`src/rtl/distance_pkg.sv`:
```
`default_nettype none
// ============================================================================
//  Module      : distance_pkg
//  Description : Shared definitions for the ultrasonic distance path. Holds
//                the filter state encoding, the default range and threshold
//                constants used by DISTANCE_READER, the filter and the motion
//                controller, and the obstacle hysteresis decision.
//  Revision    : 1.0 - initial release
// ============================================================================
package distance_pkg;

    // Defaults in reader distance units (cm) and 50 MHz clock cycles.
    localparam int c_MAX_DIST       = 400;
    localparam int c_NEAR_TH        = 20;
    localparam int c_FAR_TH         = 30;
    localparam int c_TIMEOUT_CYCLES = 3000000;

    // Filter operating state.
    typedef enum logic [1:0] {
        ST_FILL  = 2'd0,
        ST_RUN   = 2'd1,
        ST_STALE = 2'd2
    } state_e;

    // Obstacle hysteresis: set below the near threshold, clear above the far
    // threshold, otherwise (including equality with either) keep the flag.
    function automatic logic next_obstacle(
        input logic        cur,
        input int unsigned avg,
        input int unsigned near_th,
        input int unsigned far_th
    );
        logic res;
        res = cur;
        if (avg < near_th) begin
            res = 1'b1;
        end else if (avg > far_th) begin
            res = 1'b0;
        end
        return res;
    endfunction

endpackage
`default_nettype wire

```
`src/rtl/distance_filter_ring.sv`:
```
`default_nettype none
// ============================================================================
//  Module      : distance_filter_ring
//  Description : DEPTH x D_WIDTH ring buffer holding the averaging window.
//                The entry at the write pointer is the oldest sample and is
//                presented combinationally so it can be subtracted from the
//                running sum in the same cycle it is overwritten.
//  Revision    : 1.0 - initial release
//
//  Ports
//    clk        in   clock
//    rst        in   synchronous active-high reset
//    clr_i      in   synchronous clear of all entries and the write pointer
//    wr_en_i    in   write wr_data_i at the pointer and advance it
//    wr_data_i  in   sample to store
//    rd_data_o  out  oldest entry (the one the next write replaces)
// ============================================================================
module distance_filter_ring #(
    parameter int D_WIDTH    = 16,
    parameter int LOG2_DEPTH = 2
) (
    input  logic               clk,
    input  logic               rst,
    input  logic               clr_i,
    input  logic               wr_en_i,
    input  logic [D_WIDTH-1:0] wr_data_i,
    output logic [D_WIDTH-1:0] rd_data_o
);

    localparam int c_DEPTH = 1 << LOG2_DEPTH;

    logic [LOG2_DEPTH-1:0] wptr_q;
    logic [D_WIDTH-1:0]    entries_w [c_DEPTH];

    // Pointer is exactly LOG2_DEPTH bits wide, so the increment wraps
    // modulo DEPTH without an explicit compare.
    always_ff @(posedge clk) begin
        if (rst || clr_i) begin
            wptr_q <= '0;
        end else if (wr_en_i) begin
            wptr_q <= wptr_q + LOG2_DEPTH'(1);
        end
    end

    for (genvar i = 0; i < c_DEPTH; i++) begin : g_entry
        logic [D_WIDTH-1:0] entry_q;

        always_ff @(posedge clk) begin
            if (rst || clr_i) begin
                entry_q <= '0;
            end else if (wr_en_i && (wptr_q == LOG2_DEPTH'(i))) begin
                entry_q <= wr_data_i;
            end
        end

        assign entries_w[i] = entry_q;
    end

    assign rd_data_o = entries_w[wptr_q];

endmodule
`default_nettype wire

```
`src/rtl/distance_filter.sv`:
```
`default_nettype none
// ============================================================================
//  Module      : distance_filter
//  Description : Conditions ultrasonic distance samples for the motion
//                controller. Each strobed sample is clamped (no echo or out of
//                range -> MAX_DIST), folded into a moving average over
//                2^LOG2_DEPTH samples, and drives an obstacle flag with
//                hysteresis. If samples stop arriving for TIMEOUT_CYCLES the
//                filter declares the sensor stale and forces the obstacle flag.
//  Revision    : 1.0 - initial release
//
//  Ports
//    DISTANCE_FILTER_CLOCK_50        in   50 MHz system clock
//    DISTANCE_FILTER_RESET_InHigh    in   synchronous active-high reset
//    DISTANCE_FILTER_DISTANCE_InBus  in   raw distance, valid with strobe
//    DISTANCE_FILTER_SAMPLE_In       in   one-cycle sample strobe
//    DISTANCE_FILTER_AVERAGE_OutBus  out  latest moving average
//    DISTANCE_FILTER_VALID_Out       out  one-cycle pulse on average update
//    DISTANCE_FILTER_OBSTACLE_Out    out  1 = obstacle / stop
//    DISTANCE_FILTER_STALE_Out       out  sensor silent for TIMEOUT_CYCLES
// ============================================================================
module distance_filter
    import distance_pkg::*;
#(
    parameter int N_WIDTH        = 32,
    parameter int D_WIDTH        = 16,
    parameter int LOG2_DEPTH     = 2,
    parameter int MAX_DIST       = c_MAX_DIST,
    parameter int NEAR_TH        = c_NEAR_TH,
    parameter int FAR_TH         = c_FAR_TH,
    parameter int TIMEOUT_CYCLES = c_TIMEOUT_CYCLES
) (
    input  logic               DISTANCE_FILTER_CLOCK_50,
    input  logic               DISTANCE_FILTER_RESET_InHigh,
    input  logic [N_WIDTH-1:0] DISTANCE_FILTER_DISTANCE_InBus,
    input  logic               DISTANCE_FILTER_SAMPLE_In,
    output logic [D_WIDTH-1:0] DISTANCE_FILTER_AVERAGE_OutBus,
    output logic               DISTANCE_FILTER_VALID_Out,
    output logic               DISTANCE_FILTER_OBSTACLE_Out,
    output logic               DISTANCE_FILTER_STALE_Out
);

    localparam int c_DEPTH   = 1 << LOG2_DEPTH;
    localparam int c_S_WIDTH = D_WIDTH + LOG2_DEPTH;
    localparam int c_T_WIDTH = (TIMEOUT_CYCLES > 2) ? $clog2(TIMEOUT_CYCLES) : 1;

    localparam logic [N_WIDTH-1:0]    c_MAX_RAW   = N_WIDTH'(MAX_DIST);
    localparam logic [D_WIDTH-1:0]    c_MAX_D     = D_WIDTH'(MAX_DIST);
    localparam logic [c_T_WIDTH-1:0]  c_TMO_LAST  = c_T_WIDTH'(TIMEOUT_CYCLES - 1);
    localparam logic [LOG2_DEPTH-1:0] c_FILL_LAST = LOG2_DEPTH'(c_DEPTH - 1);

    // ------------------------------------------------------------------
    // Registers
    // ------------------------------------------------------------------
    state_e                  state_q;
    logic [LOG2_DEPTH-1:0]   fill_q;
    logic [c_S_WIDTH-1:0]    sum_q;
    logic [D_WIDTH-1:0]      clamp_q;
    logic                    s1_valid_q;
    logic [c_T_WIDTH-1:0]    tmo_q;
    logic [D_WIDTH-1:0]      avg_q;
    logic                    valid_q;
    logic                    obstacle_q;
    logic                    stale_q;

    // ------------------------------------------------------------------
    // Combinational next values
    // ------------------------------------------------------------------
    logic [D_WIDTH-1:0]      clamp_d;
    logic [c_S_WIDTH-1:0]    sum_d;
    logic [D_WIDTH-1:0]      avg_d;
    logic                    obstacle_d;
    logic [D_WIDTH-1:0]      ring_oldest;
    logic                    ring_clr;
    logic                    accept;
    logic                    expire;

    wire logic clk    = DISTANCE_FILTER_CLOCK_50;
    wire logic rst    = DISTANCE_FILTER_RESET_InHigh;
    wire logic sample = DISTANCE_FILTER_SAMPLE_In;

    // A zero reading means the reader saw no echo; treat it like an
    // out-of-range reading so it counts as "far" rather than "touching".
    always_comb begin
        clamp_d = DISTANCE_FILTER_DISTANCE_InBus[D_WIDTH-1:0];
        if ((DISTANCE_FILTER_DISTANCE_InBus == '0) ||
            (DISTANCE_FILTER_DISTANCE_InBus > c_MAX_RAW)) begin
            clamp_d = c_MAX_D;
        end
    end

    // The sum always contains the oldest entry, so the subtraction cannot
    // go negative; the sum width holds DEPTH * MAX without overflow.
    always_comb begin
        sum_d      = sum_q + c_S_WIDTH'(clamp_q) - c_S_WIDTH'(ring_oldest);
        avg_d      = D_WIDTH'(sum_d >> LOG2_DEPTH);
        obstacle_d = next_obstacle(obstacle_q, 32'(avg_d), NEAR_TH, FAR_TH);
    end

    // Stage-2 acceptance of the clamped sample. While stale the pipeline is
    // necessarily empty, but the guard keeps ring and sum consistent.
    assign accept = s1_valid_q && (state_q != ST_STALE);

    // Expiry only fires without a strobe; a strobe on the expiry cycle wins.
    assign expire = !sample && (tmo_q == c_TMO_LAST) && (state_q != ST_STALE);

    // Leaving STALE: the waking sample starts a fresh window, so the old
    // window contents are discarded on the cycle the strobe is seen.
    assign ring_clr = sample && (state_q == ST_STALE);

    distance_filter_ring #(
        .D_WIDTH    (D_WIDTH),
        .LOG2_DEPTH (LOG2_DEPTH)
    ) u_ring (
        .clk       (clk),
        .rst       (rst),
        .clr_i     (ring_clr),
        .wr_en_i   (accept),
        .wr_data_i (clamp_q),
        .rd_data_o (ring_oldest)
    );

    // ------------------------------------------------------------------
    // Clamp stage and timeout counter
    // ------------------------------------------------------------------
    always_ff @(posedge clk) begin
        if (rst) begin
            clamp_q    <= '0;
            s1_valid_q <= 1'b0;
            tmo_q      <= '0;
        end else begin
            s1_valid_q <= sample;
            if (sample) begin
                clamp_q <= clamp_d;
            end
            // Counter parks at its last value, which both triggers expiry
            // and holds it saturated for the whole STALE period.
            if (sample) begin
                tmo_q <= '0;
            end else if (tmo_q != c_TMO_LAST) begin
                tmo_q <= tmo_q + c_T_WIDTH'(1);
            end
        end
    end

    // ------------------------------------------------------------------
    // Averaging stage, state machine and registered outputs
    // ------------------------------------------------------------------
    always_ff @(posedge clk) begin
        if (rst) begin
            state_q    <= ST_FILL;
            fill_q     <= '0;
            sum_q      <= '0;
            avg_q      <= '0;
            valid_q    <= 1'b0;
            obstacle_q <= 1'b1;
            stale_q    <= 1'b0;
        end else begin
            valid_q <= 1'b0;
            case (state_q)
                ST_STALE: begin
                    if (sample) begin
                        state_q <= ST_FILL;
                        stale_q <= 1'b0;
                        fill_q  <= '0;
                        sum_q   <= '0;
                    end
                end

                ST_FILL: begin
                    if (accept) begin
                        sum_q <= sum_d;
                        if (fill_q == c_FILL_LAST) begin
                            // Window is now full: this sample is the first
                            // with a meaningful average.
                            state_q    <= ST_RUN;
                            avg_q      <= avg_d;
                            valid_q    <= 1'b1;
                            obstacle_q <= obstacle_d;
                        end else begin
                            fill_q <= fill_q + LOG2_DEPTH'(1);
                        end
                    end
                    if (expire) begin
                        state_q    <= ST_STALE;
                        stale_q    <= 1'b1;
                        obstacle_q <= 1'b1;
                        valid_q    <= 1'b0;
                    end
                end

                default: begin
                    if (accept) begin
                        sum_q      <= sum_d;
                        avg_q      <= avg_d;
                        valid_q    <= 1'b1;
                        obstacle_q <= obstacle_d;
                    end
                    if (expire) begin
                        state_q    <= ST_STALE;
                        stale_q    <= 1'b1;
                        obstacle_q <= 1'b1;
                        valid_q    <= 1'b0;
                    end
                end
            endcase
        end
    end

    assign DISTANCE_FILTER_AVERAGE_OutBus = avg_q;
    assign DISTANCE_FILTER_VALID_Out      = valid_q;
    assign DISTANCE_FILTER_OBSTACLE_Out   = obstacle_q;
    assign DISTANCE_FILTER_STALE_Out      = stale_q;

endmodule
`default_nettype wire

```
`config.mk`:
```
export PLATFORM = asap7
export DESIGN_NAME = distance_filter
export DESIGN_NICKNAME = d
export VERILOG_FILES = /design/src/rtl/distance_pkg.sv /design/src/rtl/distance_filter_ring.sv /design/src/rtl/distance_filter.sv
export SDC_FILE = /design/constraint.sdc
export NUM_CORES = 1
export LEC_CHECK = 0
export ABC_CLOCK_PERIOD_IN_PS = 650
export BUFFER_PORTS_ARGS = -buffer_cell BUFx2_ASAP7_75t_R
export CAP_MARGIN = 10
export CORE_UTILIZATION = 54
export CORNER = TC
export CTS_CLUSTER_SIZE = 12
export DETAILED_ROUTE_END_ITERATION = 6
export GPL_TIMING_DRIVEN = 0
export PLACE_DENSITY = 0.82
export SLEW_MARGIN = 20
export SYNTH_ARGS = -nofsm -noshare
export SYNTH_HDL_FRONTEND = slang
export SYNTH_SLANG_ARGS = --single-unit
```
`constraint.sdc`:
```
# times in ps, capacitances in fF
create_clock -name DISTANCE_FILTER_CLOCK_50 -period 650 [get_ports DISTANCE_FILTER_CLOCK_50]
set_input_delay 32.5 -clock DISTANCE_FILTER_CLOCK_50 [delete_from_list [all_inputs] [get_ports DISTANCE_FILTER_CLOCK_50]]
set_output_delay 32.5 -clock DISTANCE_FILTER_CLOCK_50 [all_outputs]
set_load 10 [all_outputs]
```
After elaboration in Yosys (flattened, before gate mapping)
Cells that the tools add are included.
Operators by class
  add/subtract/negate cells: 5
  multiplexer cells: 37
  shift operators: 0
  equal/unequal tests: 14
  $lt $le $gt $ge: 4
  div/mod/pow operators: 0
  multipliers: 0
  reduce and logical (&&, ||, !) cells: 26
  bitwise operators: 2
Operators by type and width (number)
  $mux W16: 6
  $mux W18: 3
  $bmux W16 S2: 1
  $gt A32 B9 Y1 const B: 1
  $logic_not A32 Y1: 1
  $pmux W16 S2: 1
  $add A22 B1 Y22 const B: 1
  $eq A22 B22 Y1 const B: 1
  $ne A22 B22 Y1 const B: 1
  $add A18 B16 Y18: 1
  $sub A18 B16 Y18: 1
  $gt A16 B5 Y1 const B: 1
  $lt A16 B5 Y1 const B: 1
  $mux W1: 15
  $mux W2: 7
  $eq A2 B2 Y1 const B: 4
  $logic_and A1 B1 Y1: 8
  $ne A2 B2 Y1 const B: 4
  $pmux W2 S2: 2
  $reduce_and A4 Y1: 2
  $reduce_bool A2 Y1: 4
  $reduce_and A3 Y1: 2
  $add A2 B1 Y2 const B: 2
  $logic_not A2 Y1: 2
  other kinds (13): 16
Storage, ports and cells
  ROM bits: 0
  register bits after elaboration: 146
  input port bits: 35
  output and inout port bits: 19
  bits in writable memories: 0
  memories: 0
  logic and storage cells: 103
  latch bits: 0

Longest topological paths before layout
Gate-level depths: netlist of run 1.
  depth in word-level cells: 12
  gate-level depth with buffers: 18
  mapped depth without buffers: 17

By module
From an unflattened synthesis of run 1, not the netlist that was laid out.
Unflattened totals
  cell total of the unflattened synthesis: 855
  area total of the unflattened synthesis: 114.861 µm²
Modules (own cells, without submodules)
  distance_filter: cells each 497, seq. area each 21.287 µm², area each 65.785 µm², instances 1
  distance_filter_ring: cells each 358, seq. area each 19.246 µm², area each 49.076 µm², instances 1

Worst setup path before layout of run 1
Ideal clock, no wire load.
  path kind: reg2reg
  from: reg u_ring.wptr_q[1]
  to: reg obstacle_q (netlist: DISTANCE_FILTER_OBSTACLE_Out)
  period minus slack after synthesis: 662.0 ps
  path slack: -12.0 ps
  data required time: 630.4 ps
  library setup time: 19.6 ps
  path buffers: 2
  cell stages (with the launch flop): 19
  arrival time: 642.4 ps
  cell sequence: DFFHQNx1 -> BUFx2 -> INVx1 -> BUFx2 -> OA211x2 -> AO21x1 -> FAx1 -> INVx1 -> FAx1 -> MAJx2 -> OA211x2 -> AO21x1 -> AO21x1 -> AND3x1 -> AO21x1 -> XNOR2x2 -> AND4x1 -> AND5x1 -> AO21x1
On the way
  word-level cells in the longest chain between the ends: 12
  elaborated cells between the ends (all ways): 15
  those cells by class: add/sub: 1; order compare: 2; mux: 11; bitwise: 1
Ends and longest elaborated chain
  start, declared: RTL line distance_filter_ring.sv:32  | logic [LOG2_DEPTH-1:0] wptr_q;
  start signal, assigned: RTL line distance_filter_ring.sv:41  | wptr_q <= wptr_q + LOG2_DEPTH'(1);
  $not A2 Y3 (not written as such) (*): RTL line distance_filter_ring.sv:59  | assign rd_data_o = entries_w[wptr_q];
  $bmux W16 S2 (*): RTL line distance_filter_ring.sv:59
  $mux W16 (not written as such) (*) (2 in series): RTL line distance_filter_ring.sv:59
  $sub A18 B16 Y18 (*): RTL line distance_filter.sv:95  | sum_d = sum_q + c_S_WIDTH'(clamp_q) - c_S_WIDTH'(ring_oldest);
  $gt A16 B5 Y1: RTL line distance_pkg.sv:37  | end else if (avg > far_th) begin
  $mux W1: RTL line distance_pkg.sv:37
  $mux W1 (*): RTL line distance_pkg.sv:35  | if (avg < near_th) begin
  $mux W1: RTL line distance_filter.sv:173  | if (fill_q == c_FILL_LAST) begin
  $mux W1: RTL line distance_filter.sv:171  | if (accept) begin
  $mux W1: RTL line distance_filter.sv:184  | if (expire) begin
  $pmux W1 S2 (*): RTL line distance_filter.sv:160  | case (state_q)
  end signal, assigned: RTL line distance_filter.sv:179  | obstacle_q <= obstacle_d;
  end signal, assigned: RTL line distance_filter.sv:197  | obstacle_q <= obstacle_d;
  end, declared: RTL line distance_filter.sv:63  | logic obstacle_q;
Every way passes the cells marked *; elsewhere a longest branch is shown, timed or not. The select of a mux whose other input is x is not followed.
A chain may end at the register's enable or synchronous reset.

Final worst setup path of run 1
Same ends and word-level chain as after synthesis.

==> results of run 1 <==
[kinds of logic (layout without fill, tap and decap cells)]
group                    after synthesis  count (layout)  synth area share
buffers and inverters                120             226            0.0729
adder cells (fa/ha/maj)               13              13            0.0268
XOR/XNOR                              32              32            0.0585
flip-flops                           111             111             0.368
AO/OA/AOI/OAI                        169             169             0.222
AND/OR/NAND/NOR                      246             246             0.252
[layout make-up]
type,instances,share of cell area
multi-input combinational,460,0.492
sequential,111,0.323
timing repair buffer,90,0.0683
inverter,82,0.0370
buffer,38,0.0336
tap,92,0.0268
clock buffer,10,0.0112
clock inverter,6,0.00830
[power by group]
| group | total [mW] | switching [mW] | leakage [nW] | internal (mW) |
|---|---|---|---|---|
| Combinational | 0.274 | 0.132 | 68.6 | 0.142 |
| Clock | 0.110 | 0.0724 | 2.15 | 0.0376 |
| Sequential | 0.228 | 0.0105 | 24.5 | 0.217 |
| Total | 0.612 | 0.215 | 95.2 | 0.397 |
[flip-flops by register name, indices dropped and copies added (netlist names), 2 cells and up]
name                            flops
sum_q                              18
clamp_q                             9
u_ring.g_entry.entry_q             36
DISTANCE_FILTER_AVERAGE_OutBus     16
u_ring.wptr_q                       2
fill_q                              2
tmo_q                              22
state_q                             2
[Yosys cell counts (all sizes together)]
cell	number	share of area
AND5	5	0.0066
OA21	14	0.016
OA31	1	0.0025
AO221	3	0.0050
AOI211	5	0.0099
AO32	7	0.0093
AND4	4	0.0046
OR3	22	0.022
AOI21	9	0.012
AND2	38	0.038
NOR2	18	0.018
BUF	38	0.032
AO21	41	0.041
OR2	25	0.025
XNOR2	17	0.031
FA	9	0.021
OA222	1	0.0020
INV	82	0.041
AND3	35	0.035
OR5	6	0.0080
OA211	62	0.082
OR4	8	0.0093
DFFHQN	111	0.37
AOI221	1	0.0023
OAI21	4	0.0053
XOR2	15	0.027
OA22	2	0.0033
AO22	4	0.0060
AO211	1	0.0027
NAND3	1	0.0018
OAI22	14	0.023
NAND2	84	0.083
MAJ	4	0.0060
[worst min-delay path by stage]
| stage | from | slack [ps] | end |
|---|---|---|---|
| detailed placement | DISTANCE_FILTER_AVERAGE_OutBus[1]$_SDFFE_PP0P_ | 59 | DISTANCE_FILTER_AVERAGE_OutBus[1]$_SDFFE_PP0P_ |
| global route | DISTANCE_FILTER_SAMPLE_In | 13 | s1_valid_q$_SDFF_PP0_ |
| global placement | DISTANCE_FILTER_AVERAGE_OutBus[6]$_SDFFE_PP0P_ | 59 | DISTANCE_FILTER_AVERAGE_OutBus[6]$_SDFFE_PP0P_ |
| finish | DISTANCE_FILTER_SAMPLE_In | 16 | s1_valid_q$_SDFF_PP0_ |
| floorplan | DISTANCE_FILTER_DISTANCE_InBus[0] | 43 | clamp_q[0]$_SDFFE_PP0P_ |
| CTS | DISTANCE_FILTER_DISTANCE_InBus[5] | 0.2 | clamp_q[5]$_SDFFE_PP0P_ |
[worst min-delay path, stage by stage]
cell and delay (ps):
BUFx2 15, BUFx2 22, AND2x2 30
[layer usage]
layer  vias to the layer above  share of wire  GRT usage
M7                           -              0          0
M6                           0              0          0
M1                        2540              -          -
M2                        3488           0.36      0.195
M3                         321           0.54      0.210
M5                           0          0.015     0.0146
M4                          40          0.084     0.0327
[repair_timing]
action | in CTS | in global routing
hold endpoints to repair | 7 | 5
pin swaps | 2 | 6
gates cloned | 0 | 1
setup buffers | 3 | 16
gates resized for setup | 6 | 14
endpoints found under the setup margin | 6 | 1
hold buffers | 12 | 5
==> impl_metrics.csv, run 1 <==
group,metric,value,unit
clock_tree,htreeDepth,3,
placed_design,pre_cts_slack,-46.6,ps
clock_tree,clock-sinks,111,
yosys,ys_types,37,
critical_path,timing.rr.end,"DISTANCE_FILTER_OBSTACLE_Out$_SDFFE_PP1P_",
drt,finalWirelength,1650,um
cells_and_area,finalNonFillerCells,889,
critical_path,arrival,689,ps
global_routing,grt_pass1_wl,2680,um
placed_design,post-dp-hpwl,1250,um
floorplan,rows,46,
critical_path,worstSetupStartpointType,"flop",
timing,worst_pin_slew,123,ps
cells_and_area,final_cell_area,100,um2
min_path,hold_depth,3,
critical_path,endpoint_kind,"flop",
floorplan,die_x,14.8,um
critical_path,critPathMaxStageDelay,75,ps
critical_path,rr_worst_depth,18,
clock_tree,cts_buffers,9,
cells_and_area,fill_cells,776,
yosys,netlist_instances,691,
cells_and_area,fin_util,0.635,
placed_design,place_inst,836,
cells_and_area,drive_gt1_frac,0.408,
yosys,yosys_warnings,1,
cells_and_area,final_cell_mix,"111 x DFFHQNx1, 102 x BUFx2, 84 x NAND2x1",
timing,max_freq,1580,MHz
timing,hold_slack,15.5,ps
global_routing,gr-usage-all-layers,0.0941,
cells_and_area,regArea,32.4,um2
drt,post_drt_via_cell_ratio,7.19,
floorplan,die_y,14.8,um
clock_tree,cts_tree,"built",
timing,drv_slew,0,
global_routing,grt_pass1_vias,6001,
power_and_ir_drop,vdd_drop_max,0.00185,V
timing,fin_crit_sh,0.972,
timing,slew_headroom,0.617,
global_routing,overflow,0,
timing,period_minus_slack,632,ps
floorplan,pin_count,54,
floorplan,dieArea,218,um2
drt,dr_wl_m4,139,um
critical_path,crit_chain,"BUFx6f, BUFx12f, BUFx12f, AO21x1, AO21x1, FAx1, INVx1, FAx1, MAJx2, OA211x2, AO21x1, AO21x1, AND3x1, AO21x1, XNOR2x2, AND4x1, AND5x1, AO21x1",
drt,dr.pass1.iters,4,
power_and_ir_drop,leakagePower,95.2,nW
drt,first_iter_violations,212,
power_and_ir_drop,totalPowerFinal,0.612,mW
floorplan,core-area,158,um2
drt,wl_per_cell,1.86,um
clock_tree,clock-root-buffer,"BUFx4",
critical_path,crit_top_cell,"AO21x1",
clock_tree,cts.clk_slew.worst_paths,33,ps
critical_path,cp-startpoint,"u_ring.wptr_q[1]$_SDFFE_PP0P_",
drt,vias,6389,
critical_path,worstSetupEndpoint,"DISTANCE_FILTER_OBSTACLE_Out$_SDFFE_PP1P_",
timing,finalClockSkew,5.59,ps
placed_design,gp_congestion,0.611,
critical_path,path_class,"reg -> reg",
timing,finalSetupTns,0,ps
critical_path,reg2reg_from,"u_ring.wptr_q[1]$_SDFFE_PP0P_",
clock_tree,cts.path.max_buffers,2,
yosys,synth_area,88.0,um2
floorplan,initial_core_util,0.558,
global_routing,grt_start_max_net_pins,20,
yosys,synth_nets,735,
critical_path,required,707,ps
power_and_ir_drop,p_per_area,6110,nW/um2
critical_path,critPathMaxFanout,10,
drt,dr_wl_m3,888,um
placed_design,port_buffers,53,
timing,hold_viol_final,0,
job,drv_cap,0,
placed_design,place_area,94.6,um2
cells_and_area,layout.nets,836,
timing,finalSetupViolCount,0,
run_status,outcome,"completed",
yosys,ys_ff_latch,111,
drt,m2_length,600,um
yosys,ys_seq_area_frac,0.368,
critical_path,critPathTopFamily,"compound AO/OA/AOI/OAI gates",
timing,fin_ws,18.0,ps
drt,drc,0,
critical_path,critPathBufInv,4,
min_path,hp-class,"in -> reg",
cells_and_area,area.growth.synth_to_final,13.8,%
critical_path,cp.depth,18,
cells_and_area,multi_input_area,49.2,um2
yosys,syn-mean-instance-area,0.127,um2
cells_and_area,layout_commonest_cell,"DFFHQNx1",
clock_tree,clk_latency,70,ps
critical_path,crit_slowest_cell,"FAx1",
critical_path,regToRegSetupSlack,18,ps
drt,drtAntennaViolNets,0,
cells_and_area,antenna_cells,0,
No activity file was read; power rests on OpenSTA's default activity.
==> run 2: changes to the inputs <==
CORE_UTILIZATION = 56   (was 54)
CTS_BUF_LIST = BUFx4_ASAP7_75t_R BUFx8_ASAP7_75t_R   (was unset)
PLACE_DENSITY = 0.83   (was 0.82)
==> run 2 against run 1 <==
Compared with the run above:
- first-iteration DRC count fell by 18%
- count of clock-buffer cells in the layout is the same
- hold slack got worse by 12 ps
- largest power group unchanged
==> impl_metrics.csv, run 2 (synthesis results as in run 1) <==
group,metric,value,unit
drt,finalWirelength,1640,um
drt,drc,0,
floorplan,dieArea,211,um2
cells_and_area,area.growth.synth_to_final,11.7,%
cells_and_area,registers.top_by_ff_count,"u_ring.g_entry.entry_q",
critical_path,path_class,"reg -> reg",
min_path,hold_start,"DISTANCE_FILTER_DISTANCE_InBus[4]",
placed_design,post-dp-hpwl,1260,um
timing,max_freq,1590,MHz
critical_path,critPathBufInv,4,
drt,m2_length,610,um
drt,first_iter_violations,174,
timing,finalSetupTns,0,ps
global_routing,overflow,0,
cells_and_area,layout_commonest_cell,"DFFHQNx1",
job,drv_cap,0,
clock_tree,clk_latency,69,ps
clock_tree,htreeDepth,3,
power_and_ir_drop,power_frac_seq,0.381,
cells_and_area,top_regs,"u_ring.g_entry.entry_q (36), tmo_q (22), sum_q (18)",
placed_design,port_buffers,53,
power_and_ir_drop,swShare,0.352,
cells_and_area,antenna_cells,0,
placed_design,place_area,94.6,um2
floorplan,die_x,14.5,um
power_and_ir_drop,switchingPower,0.210,mW
power_and_ir_drop,comb_power_share,0.446,
clock_tree,cts.path.max_buffers,2,
run_status,outcome,"completed",
power_and_ir_drop,leakagePower,91.5,nW
critical_path,endpoint_kind,"flop",
timing,slew_headroom,0.623,
clock_tree,clock-root-buffer,"BUFx4",
clock_tree,cts_buffers,9,
cells_and_area,fill_cells,762,
cells_and_area,final_cell_area,98.3,um2
clock_tree,cts_tree,"built",
floorplan,initial_core_util,0.568,
critical_path,worstSetupStartpointType,"flop",
global_routing,grt_pass1_vias,6033,
drt,dr.pass1.iters,4,
timing,finalClockSkew,4.74,ps
cells_and_area,drive_gt1_frac,0.394,
clock_tree,cts.clk_slew.worst_paths,31,ps
critical_path,crit_slowest_cell,"FAx1",
cells_and_area,largest_register_ffs,36,
critical_path,critPathMaxStageDelay,64,ps
floorplan,rows,46,
drt,dr_wl_m4,133,um
floorplan,pin_count,54,
timing,worst_pin_slew,121,ps
power_and_ir_drop,intPower,0.387,mW
floorplan,core-area,155,um2
timing,rsz0062_at_grt,"false",
drt,vias,6217,
drt,dr_wl_m3,873,um
power_and_ir_drop,clkPwrFrac,0.172,
placed_design,gp_congestion,0.598,
power_and_ir_drop,p_per_area,6080,nW/um2
clock_tree,clock-sinks,111,
floorplan,die_y,14.5,um
timing,finalSetupViolCount,0,
cells_and_area,final_cell_mix,"111 x DFFHQNx1, 98 x BUFx2, 84 x NAND2x1",
critical_path,cp-startpoint,"u_ring.wptr_q[1]$_SDFFE_PP0P_",
global_routing,grt_pass1_wl,2680,um
timing,fin_crit_sh,0.967,
timing,fin_ws,21.7,ps
global_routing,gr-usage-all-layers,0.0958,
placed_design,pre_cts_slack,-46.3,ps
timing,drv_slew,0,
critical_path,critPathTopFamily,"compound AO/OA/AOI/OAI gates",
critical_path,critPathMaxFanout,10,
cells_and_area,layout.nets,818,
timing,hold_viol_final,0,
power_and_ir_drop,totalPowerFinal,0.598,mW
critical_path,reg2reg_from,"u_ring.wptr_q[1]$_SDFFE_PP0P_",
drt,wl_per_cell,1.89,um
drt,drtAntennaViolNets,0,
critical_path,crit_chain,"BUFx6f, BUFx6f, BUFx6f, AO21x1, AO21x1, FAx1, INVx1, FAx1, MAJx2, OA211x2, AO21x1, AO21x1, AND3x1, AO21x1, XNOR2x2, AND4x1, AND5x1, AO21x1",
drt,post_drt_via_cell_ratio,7.14,
critical_path,required,707,ps
critical_path,crit_top_cell,"AO21x1",
global_routing,grt_start_max_net_pins,19,
min_path,hp-class,"in -> reg",
power_and_ir_drop,vdd_drop_max,0.00235,V
timing,period_minus_slack,628,ps
critical_path,arrival,685,ps
-- run 2: cell types whose count changed in the layout (fill, tap and decap cells not counted), sizes merged --
cell	change
BUF	-18
-- run 2: final timing paths --
path | endpoint | cells after the start | slack [ps]
min | clamp_q[4]$_SDFFE_PP0P_ | 3 | 3
max reg2reg | DISTANCE_FILTER_OBSTACLE_Out$_SDFFE_PP1P_ | 18 | 22
max | DISTANCE_FILTER_OBSTACLE_Out$_SDFFE_PP1P_ | 18 | 22
min reg2reg | DISTANCE_FILTER_AVERAGE_OutBus[3]$_SDFFE_PP0P_ | 1 | 58
-- run 2: final cells by class --
| class | count | area [um2] | share of cell area |
|---|---|---|---|
| repair buffers | 73 | 5.41 | 0.0550 |
| flip-flops and latches | 111 | 32.4 | 0.329 |
| clock inverters | 6 | 0.744 | 0.00757 |
| multi-input cells | 460 | 49.2 | 0.501 |
| plain buffers | 37 | 3.16 | 0.0322 |
| well taps | 92 | 2.68 | 0.0273 |
| inverters | 82 | 3.66 | 0.0372 |
| clock buffers | 10 | 1.02 | 0.0104 |
-- run 2: layer usage --
metal	vias up	GRT usage	share of wire
M1	2506	-	-
M2	3366	0.200	0.37
M3	311	0.212	0.53
M4	34	0.0272	0.081
M5	0	0.0213	0.016
M6	0	0	0
M7	-	0	0
-- run 2: power groups by stage --
stage	Combinational (mW)	Sequential, mW	Clock (mW)
after global placement	0.256	0.237	0
after floorplan	0.233	0.235	0
after CTS	0.262	0.228	0.103
after global routing	0.278	0.229	0.109
final	0.267	0.228	0.103
after detailed placement	0.259	0.237	0
-- run 2: worst min-delay path: stages --
cell and delay (ps):
BUFx2 17, OA21x2 23, AO21x1 17
-- run 2: through the flow --
| stage | utilization | hold slack, ps | cells |
|---|---|---|---|
| after floorplan | - | 42.9 | 691 |
| after detailed placement | 0.610 | 58.7 | 836 |
| after global placement | 0.610 | 59.4 | 836 |
| final | 0.634 | 3.25 | 871 |
| after CTS | 0.627 | 0.408 | 862 |
| after global routing | 0.634 | 0.547 | 871 |
-- run 2: repair_timing --
item                                    CTS  global route
endpoints found under the setup margin    3             2
setup buffers                             2             4
hold buffers                              8             6
endpoints found under the hold margin     7             6
pin swaps                                 2             5
gates resized for setup                   4            12
==> run 3: changes to the inputs <==
ABC_AREA = 1   (was unset)
CTS_CLUSTER_SIZE = unset   (was 12)
GPL_TIMING_DRIVEN = 1   (was 0)
==> run 3 against run 2 <==
Compared with the run above:
- utilization down 0.79 points
- combinational power up 19%
- sequential power up 2%
- critical path type unchanged
- first-iteration DRC count down 1.7%
- total power up 9.5%
- clock skew up 0.65 ps
- hold slack better by 1.2 ps
- largest power group unchanged
- wire length down 1.6%
- via count up 1.1%
==> impl_metrics.csv, run 3 <==
group,metric,value,unit
cells_and_area,regArea,32.4,um2
cells_and_area,area.growth.synth_to_final,8.86,%
critical_path,path_class,"reg -> reg",
drt,drtAntennaViolNets,0,
drt,vias,6284,
cells_and_area,final_cell_area,98.7,um2
cells_and_area,fin_util,0.626,
cells_and_area,fill_cells,760,
yosys,ys.flop_type,"DFFHQNx1",
floorplan,dieArea,217,um2
global_routing,grt_pass1_wl,2650,um
yosys,ys_top_cells_by_count,"132 x INVx1, 111 x DFFHQNx1, 65 x OA21x2",
critical_path,worstSetupStartpointType,"flop",
timing,fin_crit_sh,0.900,
floorplan,die_y,14.7,um
critical_path,critPathMaxFanout,9,
timing,finalSetupTns,0,ps
timing,rsz0062_at_grt,"false",
floorplan,die_x,14.7,um
clock_tree,clock-sinks,111,
cells_and_area,layout_commonest_cell,"INVx1",
critical_path,required,705,ps
yosys,yosys_warnings,1,
yosys,ys_types,41,
floorplan,rows,46,
yosys,ys_ff_latch,111,
global_routing,grt_start_max_net_pins,41,
drt,m2_length,617,um
run_status,outcome,"completed",
yosys,synth_area,90.7,um2
yosys,synth_largest_area_cell,"DFFHQNx1",
cells_and_area,largest_register_ffs,36,
floorplan,core-area,158,um2
drt,drc,0,
timing,worst_pin_slew,207,ps
drt,dr_wl_m4,119,um
timing,slew_headroom,0.353,
placed_design,place_area,95.5,um2
clock_tree,cts.clk_slew.worst_paths,32,ps
job,drv_cap,0,
min_path,hp-class,"in -> reg",
drt,dr.pass1.iters,4,
global_routing,gr-usage-all-layers,0.0933,
drt,post_drt_via_cell_ratio,7.04,
yosys,async_reset_ff_frac,0,
cells_and_area,finalNonFillerCells,892,
placed_design,gp_congestion,0.598,
yosys,synth.most_common_cell,"INVx1",
cells_and_area,antenna_cells,0,
cells_and_area,final_cell_mix,"132 x INVx1, 111 x DFFHQNx1, 66 x BUFx2",
timing,fin_ws,65.1,ps
floorplan,initial_core_util,0.575,
clock_tree,cts_buffers,9,
floorplan,pin_count,54,
clock_tree,post-cts-setup-buffer-count,0,
global_routing,grt_pass1_vias,5903,
timing,hold_slack,4.46,ps
timing,hold_viol_final,0,
drt,first_iter_violations,171,
critical_path,arrival,640,ps
clock_tree,clk_latency,69,ps
yosys,netlist_instances,736,
placed_design,post-dp-hpwl,1260,um
timing,finalSetupViolCount,0,
placed_design,place_inst,861,
cells_and_area,multi_input_area,50.2,um2
cells_and_area,drive_gt1_frac,0.340,
yosys,synth_nets,780,
timing,finalClockSkew,5.39,ps
clock_tree,cts.path.max_buffers,2,
power_and_ir_drop,vdd_drop_max,0.00234,V
clock_tree,cts_repair_resize_count,0,
clock_tree,clock-root-buffer,"BUFx4",
clock_tree,cts_tree,"built",
timing,drv_slew,0,
drt,wl_per_cell,1.81,um
critical_path,endpoint_kind,"flop",
cells_and_area,top_regs,"u_ring.g_entry.entry_q (36), tmo_q (22), sum_q (18)",
timing,period_minus_slack,585,ps
power_and_ir_drop,p_per_area,6630,nW/um2
drt,finalWirelength,1620,um
power_and_ir_drop,leakagePower,87.1,nW
yosys,ys_seq_area_frac,0.357,
clock_tree,htreeDepth,3,
yosys,synth_top_area_share,0.357,
placed_design,pre_cts_slack,70.4,ps
timing,max_freq,1710,MHz
global_routing,overflow,0,
power_and_ir_drop,totalPowerFinal,0.654,mW
cells_and_area,registers.top_by_ff_count,"u_ring.g_entry.entry_q",
drt,dr_wl_m3,845,um
yosys,syn-mean-instance-area,0.123,um2
clock_tree,cts_hold_buf,8,
placed_design,port_buffers,53,
cells_and_area,layout.nets,839,
yosys,synthTopCellsByArea,"DFFHQNx1 36%, OA21x2 7.3%, INVx1 6.4%, NAND2x1 5.3%, AND2x2 4.8%",
==> run 3: layout make-up <==
cell class | count | share of cell area
Timing Repair Buffer | 70 | 0.0535
Tap cell | 92 | 0.0272
Clock buffer | 10 | 0.0103
Multi-Input combinational cell | 464 | 0.508
Clock inverter | 6 | 0.00960
Sequential cell | 111 | 0.328
Inverter | 139 | 0.0635
==> run 3: power by group <==
part | switching (mW) | leakage [nW] | internal, mW
registers | 0.0143 | 24.5 | 0.218
clock network | 0.0697 | 1.79 | 0.0327
logic | 0.168 | 60.8 | 0.151
total | 0.252 | 87.1 | 0.402
==> run 3: critical path, cell delays in order, from the launching register on <==
cell and delay, ps:
DFFHQNx1 97, NOR2x1 50, AO22x1 36, AO221x1 35
FAx1 70, INVx1 35, FAx1 34, AO21x1 28
AO21x1 28, AO21x1 33, AO21x1 27, XOR2x2 40
OAI21x1 16, NOR3x1 15, NAND3x1 13, OAI21x1 13
==> run 3: per-layer routing <==
metal	vias up	global-route usage	part of all wire
M1	2517	-	-
M7	-	0	0
M3	282	0.202	0.52
M5	0	0.0234	0.022
M4	39	0.0228	0.074
M2	3446	0.203	0.38
M6	0	0	0
==> run 3: kinds of logic (layout without fill, tap and decap cells) <==
kind of cell,count (synthesis),count (layout),synth area share
and+or+nand+nor,219,219,0.227
AOI/OAI and AO/OA,210,210,0.260
buffers and inverters,161,225,0.0900
DFF,111,111,0.357
xor gates and xnor gates,25,25,0.0442
adders and majority gates,10,10,0.0217
==> run 3: final timing paths <==
kind                                           from  cells past startpoint  slack [ps]                                        end
setup / recovery      u_ring.wptr_q[0]$_SDFFE_PP0P_                     15          65  DISTANCE_FILTER_OBSTACLE_Out$_SDFFE_PP1P_
hold / removal    DISTANCE_FILTER_DISTANCE_InBus[8]                      4           4                    clamp_q[8]$_SDFFE_PP0P_
setup reg to reg      u_ring.wptr_q[0]$_SDFFE_PP0P_                     15          65  DISTANCE_FILTER_OBSTACLE_Out$_SDFFE_PP1P_
hold reg to reg              tmo_q[19]$_SDFFE_PP0P_                      1          54                     tmo_q[19]$_SDFFE_PP0P_
